[config.mk]
export PLATFORM = ihp-sg13g2
export DESIGN_NAME = pdm_dac_mc_flat
export DESIGN_NICKNAME = d
export VERILOG_FILES = /design/src/rtl/pdm_dac_pkg.sv /design/src/rtl/pdm_dac_mc_if.sv /design/src/rtl/pdm_mod_ch.sv /design/src/rtl/pdm_dac_mc.sv /design/src/flat_wrapper.sv
export SDC_FILE = /design/constraint.sdc
export NUM_CORES = 1
export LEC_CHECK = 0
export BUFFER_PORTS_ARGS = -buffer_cell sg13g2_buf_1
export CAP_MARGIN = 0
export CELL_PAD_IN_SITES_DETAIL_PLACEMENT = 0
export CELL_PAD_IN_SITES_GLOBAL_PLACEMENT = 1
export CORE_MARGIN = 30
export CORE_UTILIZATION = 54
export DETAILED_ROUTE_END_ITERATION = 12
export PLACE_DENSITY = 0.86
export SYNTH_ARGS = -nofsm -noshare
export SYNTH_HDL_FRONTEND = slang
export SYNTH_SLANG_ARGS = --single-unit
[constraint.sdc]
create_clock -name clk -period 10 [get_ports clk]
set_input_delay 1.5 -clock clk [delete_from_list [all_inputs] [get_ports clk]]
set_output_delay 1.5 -clock clk [all_outputs]
set_load 0.005 [all_outputs]
[src/rtl/pdm_dac_pkg.sv]
// Shared constants and helpers for the multichannel sigma-delta PDM DAC.
// Integrator sizing, saturation limit and the dither LFSR live here.
package pdm_dac_pkg;

    localparam logic [15:0] LFSR_SEED = 16'hACE1;
    // Galois mask for taps 16,14,13,11 (tap t maps to bit t-1)
    localparam logic [15:0] LFSR_TAPS = 16'hB400;

    function automatic int int_width(input int dw);
        return dw + 3;
    endfunction

    function automatic longint sat_limit(input int dw);
        return (longint'(1) << (dw + 1)) - 1;
    endfunction

    function automatic logic [15:0] lfsr_next(input logic [15:0] cur);
        return {1'b0, cur[15:1]} ^ (cur[0] ? LFSR_TAPS : 16'h0000);
    endfunction

endpackage

[src/rtl/pdm_dac_mc_if.sv]
// Sample/control bus and PDM outputs of the PDM DAC.
// in_valid is a pure load strobe: there is no ready, every cycle with in_valid=1 loads in_data.
interface pdm_dac_mc_if #(
    parameter int NCH = 2,
    parameter int DW  = 16
);
    logic              pdm_ce;
    logic              in_valid;
    logic [NCH*DW-1:0] in_data;
    logic              mute;
    logic              ovl_clr;
    logic [NCH-1:0]    pdm;
    logic [NCH-1:0]    ovl;

    modport master (
        output pdm_ce, in_valid, in_data, mute, ovl_clr,
        input  pdm, ovl
    );

    modport slave (
        input  pdm_ce, in_valid, in_data, mute, ovl_clr,
        output pdm, ovl
    );
endinterface

[src/rtl/pdm_mod_ch.sv]
// One channel of the sigma-delta modulator: saturating integrators,
// 1-bit quantiser and sticky overload detection.
module pdm_mod_ch
    import pdm_dac_pkg::*;
#(
    parameter int DW    = 16,
    parameter int ORDER = 2
) (
    input  logic              clk,
    input  logic              rst_n,
    input  logic              ce,
    input  logic              ovl_clr,
    input  logic signed [DW:0] x,
    output logic              pdm,
    output logic              ovl
);
    localparam int IW = int_width(DW);
    localparam logic signed [IW:0] LIM = (IW+1)'(sat_limit(DW));
    localparam logic signed [IW:0] FS  = (IW+1)'(longint'(1) << (DW - 1));

    logic signed [IW-1:0] a1;
    logic signed [IW-1:0] a2;
    logic signed [IW:0]   fb;
    logic signed [IW:0]   s1;
    logic signed [IW:0]   s2;
    logic signed [IW:0]   n1;
    logic signed [IW:0]   n2;
    logic                 c1;
    logic                 c2;
    logic                 q;

    // Sums carry one guard bit beyond the integrator so the clamp sees the true value
    always_comb begin
        fb = pdm ? FS : -FS;
        s1 = (IW+1)'(a1) + (IW+1)'(x) - fb;
        c1 = (s1 > LIM) || (s1 < -LIM);
        if (s1 > LIM)       n1 = LIM;
        else if (s1 < -LIM) n1 = -LIM;
        else                n1 = s1;

        s2 = (IW+1)'(a2) + n1 - fb;
        c2 = (s2 > LIM) || (s2 < -LIM);
        if (s2 > LIM)       n2 = LIM;
        else if (s2 < -LIM) n2 = -LIM;
        else                n2 = s2;

        if (ORDER == 2) begin
            q = ~n2[IW];
        end else begin
            q  = ~n1[IW];
            c2 = 1'b0;
        end
    end

    always_ff @(posedge clk or negedge rst_n) begin
        if (!rst_n) begin
            a1  <= '0;
            a2  <= '0;
            pdm <= 1'b0;
            ovl <= 1'b0;
        end else begin
            if (ce) begin
                a1  <= n1[IW-1:0];
                a2  <= (ORDER == 2) ? n2[IW-1:0] : '0;
                pdm <= q;
            end
            // A clamp on this step beats a simultaneous clear
            if (ce && (c1 || c2)) ovl <= 1'b1;
            else if (ovl_clr)     ovl <= 1'b0;
        end
    end

endmodule

[src/rtl/pdm_dac_mc.sv]
// Multichannel PDM DAC: sample hold registers, mute/dither input mux,
// shared dither LFSR and one modulator per channel.
module pdm_dac_mc
    import pdm_dac_pkg::*;
#(
    parameter int NCH    = 2,
    parameter int DW     = 16,
    parameter int ORDER  = 2,
    parameter int DITHER = 1
) (
    input  logic               clk,
    input  logic               rst_n,
    pdm_dac_mc_if.slave        bus
);
    logic signed [DW-1:0] hold [NCH];
    logic [15:0]          lfsr;
    logic [NCH-1:0]       pdm_v;
    logic [NCH-1:0]       ovl_v;

    // Sample load is independent of pdm_ce; the modulator sees the old hold on a shared edge
    always_ff @(posedge clk or negedge rst_n) begin
        if (!rst_n) begin
            for (int k = 0; k < NCH; k++) hold[k] <= '0;
            lfsr <= LFSR_SEED;
        end else begin
            if (bus.in_valid) begin
                for (int k = 0; k < NCH; k++) hold[k] <= bus.in_data[k*DW +: DW];
            end
            if (bus.pdm_ce) lfsr <= lfsr_next(lfsr);
        end
    end

    for (genvar k = 0; k < NCH; k++) begin : g_ch
        logic              dith;
        logic signed [DW:0] x;

        assign dith = (DITHER != 0) && lfsr[k % 16];
        assign x    = (bus.mute ? '0 : (DW+1)'(hold[k])) + (DW+1)'(dith);

        pdm_mod_ch #(
            .DW    (DW),
            .ORDER (ORDER)
        ) u_ch (
            .clk     (clk),
            .rst_n   (rst_n),
            .ce      (bus.pdm_ce),
            .ovl_clr (bus.ovl_clr),
            .x       (x),
            .pdm     (pdm_v[k]),
            .ovl     (ovl_v[k])
        );
    end

    assign bus.pdm = pdm_v;
    assign bus.ovl = ovl_v;

endmodule

[src/flat_wrapper.sv]
// flat-port wrapper written by rule: the top's interface ports become plain ports
module pdm_dac_mc_flat import pdm_dac_pkg::*;
#(
    parameter int NCH    = 2,
    parameter int DW     = 16,
    parameter int ORDER  = 2,
    parameter int DITHER = 1
)
  (clk, rst_n, bus_pdm_ce, bus_in_valid, bus_in_data, bus_mute, bus_ovl_clr, bus_pdm, bus_ovl);
  pdm_dac_mc_if #(.NCH(NCH), .DW(DW)) bus_i ();
  input  logic clk;
  input  logic rst_n;
  input wire logic [$bits(bus_i.pdm_ce)-1:0] bus_pdm_ce;
  input wire logic [$bits(bus_i.in_valid)-1:0] bus_in_valid;
  input wire logic [$bits(bus_i.in_data)-1:0] bus_in_data;
  input wire logic [$bits(bus_i.mute)-1:0] bus_mute;
  input wire logic [$bits(bus_i.ovl_clr)-1:0] bus_ovl_clr;
  output wire logic [$bits(bus_i.pdm)-1:0] bus_pdm;
  output wire logic [$bits(bus_i.ovl)-1:0] bus_ovl;
  assign bus_i.pdm_ce = bus_pdm_ce;
  assign bus_i.in_valid = bus_in_valid;
  assign bus_i.in_data = bus_in_data;
  assign bus_i.mute = bus_mute;
  assign bus_i.ovl_clr = bus_ovl_clr;
  assign bus_pdm = bus_i.pdm;
  assign bus_ovl = bus_i.ovl;
  pdm_dac_mc #(.NCH(NCH), .DW(DW), .ORDER(ORDER), .DITHER(DITHER)) u_core (.clk(clk), .rst_n(rst_n), .bus(bus_i));
endmodule
Word-level counts from Yosys, hierarchy flattened
Cells that the tools add are included.

operators by class
  $add $sub $neg = 10
  magnitude comparators = 8
  mux-type cells = 16
  bitwise logic cells = 3
  reduce and logical (&&, ||, !) cells = 10

operators with widths
  operator                                                                        count
  20-bit two-way mux                                                              10
  20-bit by 18-bit > comparator with 1-bit output, second input constant          4
  20-bit by 18-bit less-than comparator with 1-bit output, second input constant  4
  20-bit subtractor                                                               4
  19-bit by 17-bit adder with 20-bit output                                       2
  19-bit by 20-bit adder with 20-bit output                                       2
  17-bit by 1-bit adder with 17-bit output                                        2
  17-bit two-way mux                                                              2
  16-bit two-way mux                                                              1
  15-bit by 16-bit bitwise XOR with 16-bit output                                 1
  1-bit logical OR                                                                6
  2-bit nonzero test                                                              2
  1-bit two-way mux                                                               3
  1-bit logical AND                                                               2
  1-bit NOT                                                                       2

storage, ports and cells
  flip-flop bits (word level) = 128
  bits of input ports = 38
  output and inout port bits = 4
  word-level logic and storage cells = 58

Longest topological paths before layout
  depth in word-level cells = 14
  mapped depth = 44
  mapped depth without buffers = 28

By module
Synthesis repeated with hierarchy kept, for this count alone.

unflattened totals
  cells, all modules = 2,076
  area total of the unflattened synthesis = 26,043.6 µm²

modules (own cells, without submodules)
  module      times used  cells an instance  area each (µm²)  sequential area each (µm²)
  pdm_mod_ch  2           905                10,633.1         1,861.6
  pdm_dac_mc  1           266                4,777.3          2,351.5

Least setup slack after synthesis
No wires, ideal clock.

  path kind = input -> register
  start = input port bus_mute
  end = register u_core.g_ch[1].u_ch.ovl
  setup time = 0.127 ns
  data arrival time = 6.068 ns
  data required time = 9.873 ns
  setup slack = 3.805 ns
  stages on the path = 40
  buffers on the path = 12
  path through = buf_4 > buf_8 > buf_4 > nand3b_1 > buf_2 > or3_1 > buf_2 > nor4_1 > buf_2 > mux2_1 > mux2_1 > o21ai_1 > xor2_1 > nand4_1 > nor3_1 > nor2_1 > xnor2_1 > nor4_1 > [... 4 more ...] > xor2_1 > buf_2 > nor2b_1 > nor4_2 > a221oi_1 > or4_1 > nor3_1 > a221oi_1 > buf_4 > a21oi_1 > a21o_1 > a221oi_1 > o21ai_1 > buf_4 > buf_4 > nand3_1 > nand2_1 > nand3_1

on the way
  longest elaborated chain between the ends = 14
  elaborated cells between the ends (all ways) = 18
  classes of those cells = add/sub (5); order compare (4); mux (4); reduce/logical (5)

ends and longest elaborated chain
  item                                                                                                                        line                                source
  from (decl)                                                                                                                 flat_wrapper.sv:16                  input wire logic [$bits(bus_i.mute)-1:0] bus_mute;
  17-bit two-way mux *                                                                                                        pdm_dac_mc.sv:38                    assign x = (bus.mute ? '0 : (DW+1)'(hold[k])) + (DW+1)'(dith);
  17-bit by 1-bit adder with 17-bit output *                                                                                  pdm_dac_mc.sv:38
  19-bit by 17-bit adder with 20-bit output *                                                                                 pdm_mod_ch.sv:35                    s1 = (IW+1)'(a1) + (IW+1)'(x) - fb;
  20-bit subtractor *                                                                                                         pdm_mod_ch.sv:35
  20-bit by 18-bit less-than comparator with 1-bit output                                                                     pdm_mod_ch.sv:36, pdm_mod_ch.sv:38
  20-bit two-way mux                                                                                                          pdm_mod_ch.sv:38                    else if (s1 < -LIM) n1 = -LIM;
  20-bit two-way mux                                                                                                          pdm_mod_ch.sv:37                    if (s1 > LIM) n1 = LIM;
  19-bit by 20-bit adder with 20-bit output                                                                                   pdm_mod_ch.sv:41                    s2 = (IW+1)'(a2) + n1 - fb;
  20-bit subtractor                                                                                                           pdm_mod_ch.sv:41
  20-bit by 18-bit > comparator with 1-bit output or 20-bit by 18-bit less-than comparator with 1-bit output (tied branches)  pdm_mod_ch.sv:42                    c2 = (s2 > LIM) || (s2 < -LIM);
  1-bit logical OR                                                                                                            pdm_mod_ch.sv:42
  1-bit logical OR *                                                                                                          pdm_mod_ch.sv:68                    if (ce && (c1 || c2)) ovl <= 1'b1;
  1-bit logical AND *                                                                                                         pdm_mod_ch.sv:68
  1-bit two-way mux or 2-bit nonzero test (tied branches)                                                                     --
  to (signal assigned)                                                                                                        pdm_mod_ch.sv:60                    ovl <= 1'b0;
  to (signal assigned)                                                                                                        pdm_mod_ch.sv:68
  to (signal assigned)                                                                                                        pdm_mod_ch.sv:69                    else if (ovl_clr) ovl <= 1'b0;
  to (decl)                                                                                                                   pdm_mod_ch.sv:15                    output logic ovl

Every way passes the cells marked *; elsewhere a longest branch is shown, timed or not.
A chain may end at the register's enable or synchronous reset.

Worst setup path after layout
  start = input port bus_mute
  end = register u_core.g_ch[1].u_ch.a2[13]

on the way
  longest elaborated chain between the ends = 12
  elaborated cells between the ends (all ways) = 14
  classes of those cells = add/sub (5); order compare (4); mux (5)

ends and longest elaborated chain
  item                                                     line              source
  17-bit two-way mux *                                     pdm_dac_mc.sv:38
  17-bit by 1-bit adder with 17-bit output *               pdm_dac_mc.sv:38
  19-bit by 17-bit adder with 20-bit output *              pdm_mod_ch.sv:35
  20-bit subtractor *                                      pdm_mod_ch.sv:35
  20-bit by 18-bit less-than comparator with 1-bit output  pdm_mod_ch.sv:38
  20-bit two-way mux                                       pdm_mod_ch.sv:38
  20-bit two-way mux *                                     pdm_mod_ch.sv:37
  19-bit by 20-bit adder with 20-bit output *              pdm_mod_ch.sv:41
  20-bit subtractor *                                      pdm_mod_ch.sv:41
  20-bit by 18-bit less-than comparator with 1-bit output  pdm_mod_ch.sv:44  else if (s2 < -LIM) n2 = -LIM;
  20-bit two-way mux                                       pdm_mod_ch.sv:44
  20-bit two-way mux *                                     pdm_mod_ch.sv:43  if (s2 > LIM) n2 = LIM;
  to (signal assigned)                                     pdm_mod_ch.sv:64  a2 <= (ORDER == 2) ? n2[IW-1:0] : '0;
  to (decl)                                                pdm_mod_ch.sv:22  logic signed [IW-1:0] a2;

Marks and branches as above.

==> results.toml <==
[run_status]
status = "finished, violations left"
violations = "max-fanout violations"

[cts]
cts_tree = "built"
cts_resized = 0
cts_hold_buf = 0
htree_levels = 5
cts_setup_buffers = 0
cts-buffers-inserted = 49
clkLatencyLatePin_ps = 370
numClockSinks = 124
root_buffer = "buf_8"
clk_path_buf_depth = 3
clk_pin_slew_ps = 20

[routing]
drc_errors = 0
final_antenna_net_count = 0
vias = 16832
wire_per_inst_um = 26.6
drtIter0Drc = 1036
dr.pass1.iters = 5
wirelength_mm = 64.4
via_per_inst = 6.96

[floorplanning]
core_um2 = 53500
n_tap_cell = 0
die_w_um = 292
ios = 42
start_util_pct = 54.6
die_area_um2 = 85500
die_y_um = 292
rows = 61

[sta]
hold_viol = 0
drv_fanout = 1
worst_pin_slew_ps = 832
fmaxAchievable_ghz = 0.124
fin_crit_sh_pct = 80.3
setup_violations = 0
rsz0062_at_grt = "false"
maxSlewViolCount = 0
slew_headroom_pct = 66.8
post-route-min-period_ps = 8030
tns_ps = 0
clock_skew_ps = 11.3

[run]
maxCapViolations = 0

[critical_path]
slowest_delay_ps = 700
cp_data_required_time_ps = 10240
path_class = "primary input to flip-flop"
start_kind = "primary input"
crit_fanout = 8
slowest_stage = "nor4_1"
crit_top_cell = "buf_1"
cp_data_arrival_time_ps = 8270
r2r_cells = 31
endpoint_kind = "flip-flop"

[global_route]
grt_max_degree = 17
grt_pass1_vias = 16615
track_usage_pct = 9.69
antenna_found_initial = 0
globalRoute.totalOverflow = 0
grt_pass1_wl_mm = 103

[placement]
gp_congestion = 0.497
dp.cells = 2364
hpwl_mm = 51.2
numPortBuffers = 41

[cells_and_area]
diodes = 0
layout.cells.non_filler = 2417
fin_nets = 2453
regArea_um2 = 6070
area_delta_synth_final_pct = 0.765
multi_input_area_um2 = 19600
drive_gt1_share_pct = 3.43
fillers = 3162

[yosys]
synth-seq-area-share_pct = 20.8
syn_area_um2 = 29200
syn_inst = 2469
syn-num-nets = 2507
synth.avg_cell_area_um2 = 11.8
synth.distinct_cells = 39
ys_warn_count = 1
synth-seq-cells = 124

[worst_hold_path]
hold_path_class = "flip-flop to flip-flop"
hold_path_depth = 1
final cells by class:
cell class                 count  area share (%)
inverter                      99            1.84
timing repair buffer         232            5.73
sequential                   124            20.7
multi-input combinational   1909            66.6
clock inverter                 4          0.0741
clock buffer                  49            5.12
cell usage in the layout, fill, tap and decap left out, drive strengths merged, types with 25 or more instances in the layout:
cell type	n
or3	32
nand3	95
xnor2	116
xor2	40
or4	25
dfrbpq	124
a21o	74
nand4	47
or2	51
nor3	97
inv	103
nand2	183
nand2b	63
nor4	48
a221oi	64
a21oi	200
nor2b	49
and2	60
a22oi	40
mux2	63
o21ai	258
nor2	246
buf	281
sequential cells by signal (all words and copies together) (netlist names):
| signal | cells |
|---|---|
| u_core.hold | 32 |
| u_core.lfsr | 16 |
| u_core.g_ch.u_ch.a2 | 36 |
| u_core.g_ch.u_ch.ovl | 2 |
| u_core.g_ch.u_ch.pdm | 2 |
| u_core.g_ch.u_ch.a1 | 36 |
synth_stat cells:
master      n  area [um^2]
a21o_1     73          927
a21o_2      1         14.5
a21oi_1   193         1750
a21oi_2     7          102
a221oi_1   64          929
a22oi_1    40          434
and2_1     60          544
and3_1     23          292
and4_1     13          189
buf_1     222         1610
buf_2      74          671
buf_4      29          421
buf_8      12          283
dfrbpq_1  124         6070
inv_1      98          533
inv_2       1         7.26
mux2_1     63         1140
mux4_1      2         76.2
nand2_1   181         1310
nand2_2     2         21.8
nand2b_1   62          562
nand2b_2    1         14.5
nand3_1    95          862
nand3b_1   20          254
nand4_1    47          512
nor2_1    240         1740
nor2_2      6         65.3
nor2b_1    48          435
nor2b_2     1         12.7
nor3_1     90          816
nor3_2      7          114
nor4_1     40          435
nor4_2      8          174
o21ai_1   258         2340
or2_1      51          463
or3_1      32          406
or4_1      25          363
xnor2_1   116         1680
xor2_1     40          581
stage by stage:
stage | setup slack, ps | area, um^2 | hold WS [ps] | util [%]
finish | 1970 | 29400 | 279 | 55.0
global placement | 2140 | 27900 | 259 | 52.1
global route | 1450 | 29400 | 298 | 55.0
CTS | 2230 | 29400 | 281 | 55.0
floorplan | 3810 | 29200 | 248 | -
detailed placement | 1840 | 27900 | 266 | 52.1
worst paths after layout:
kind / end / slack, ps / startpoint
setup / recovery: u_core.g_ch[1].u_ch.a2[13] / 1970 / bus_mute
hold / removal: u_core.lfsr[4] / 280 / u_core.lfsr[5]
setup reg to reg: u_core.g_ch[1].u_ch.a2[13] / 2910 / u_core.lfsr[1]
hold reg to reg: u_core.lfsr[4] / 280 / u_core.lfsr[5]
max in group asynchronous: u_core.hold[25] / 7400 / rst_n
min in group asynchronous: u_core.g_ch[1].u_ch.a2[17] / 1330 / rst_n
metal layers:
metal   vias up  routed length [um]  global-route usage [%]
Metal5        -                  89                       0
Metal4        7                2440                  0.0998
Metal3      550               32500                    17.8
Metal2     7832               29400                    21.2
Metal1     8443                   -                       -
critical path, delay by kind of cell:
kind | cells | cell delay, ps
buffers and inverters | 4 | 720
multiplexers | 2 | 400
XOR/XNOR | 3 | 650
AND/OR/NAND/NOR | 13 | 3230
AO/OA/AOI/OAI | 10 | 1760
kinds of logic (layout without fill, tap and decap cells):
family,Yosys count,after routing,synth area share (%)
muxes,65,65,4.18
xor gates and xnor gates,156,156,7.76
DFF,124,124,20.8
and+or+nand+nor,1052,1052,32.9
buffers and inverters,436,384,12.1
AOI/OAI and AO/OA,636,636,22.3
Power is left out: the tool's default activity adds up to more than one toggle a clock period on the data nets, which glitch-free logic cannot reach.
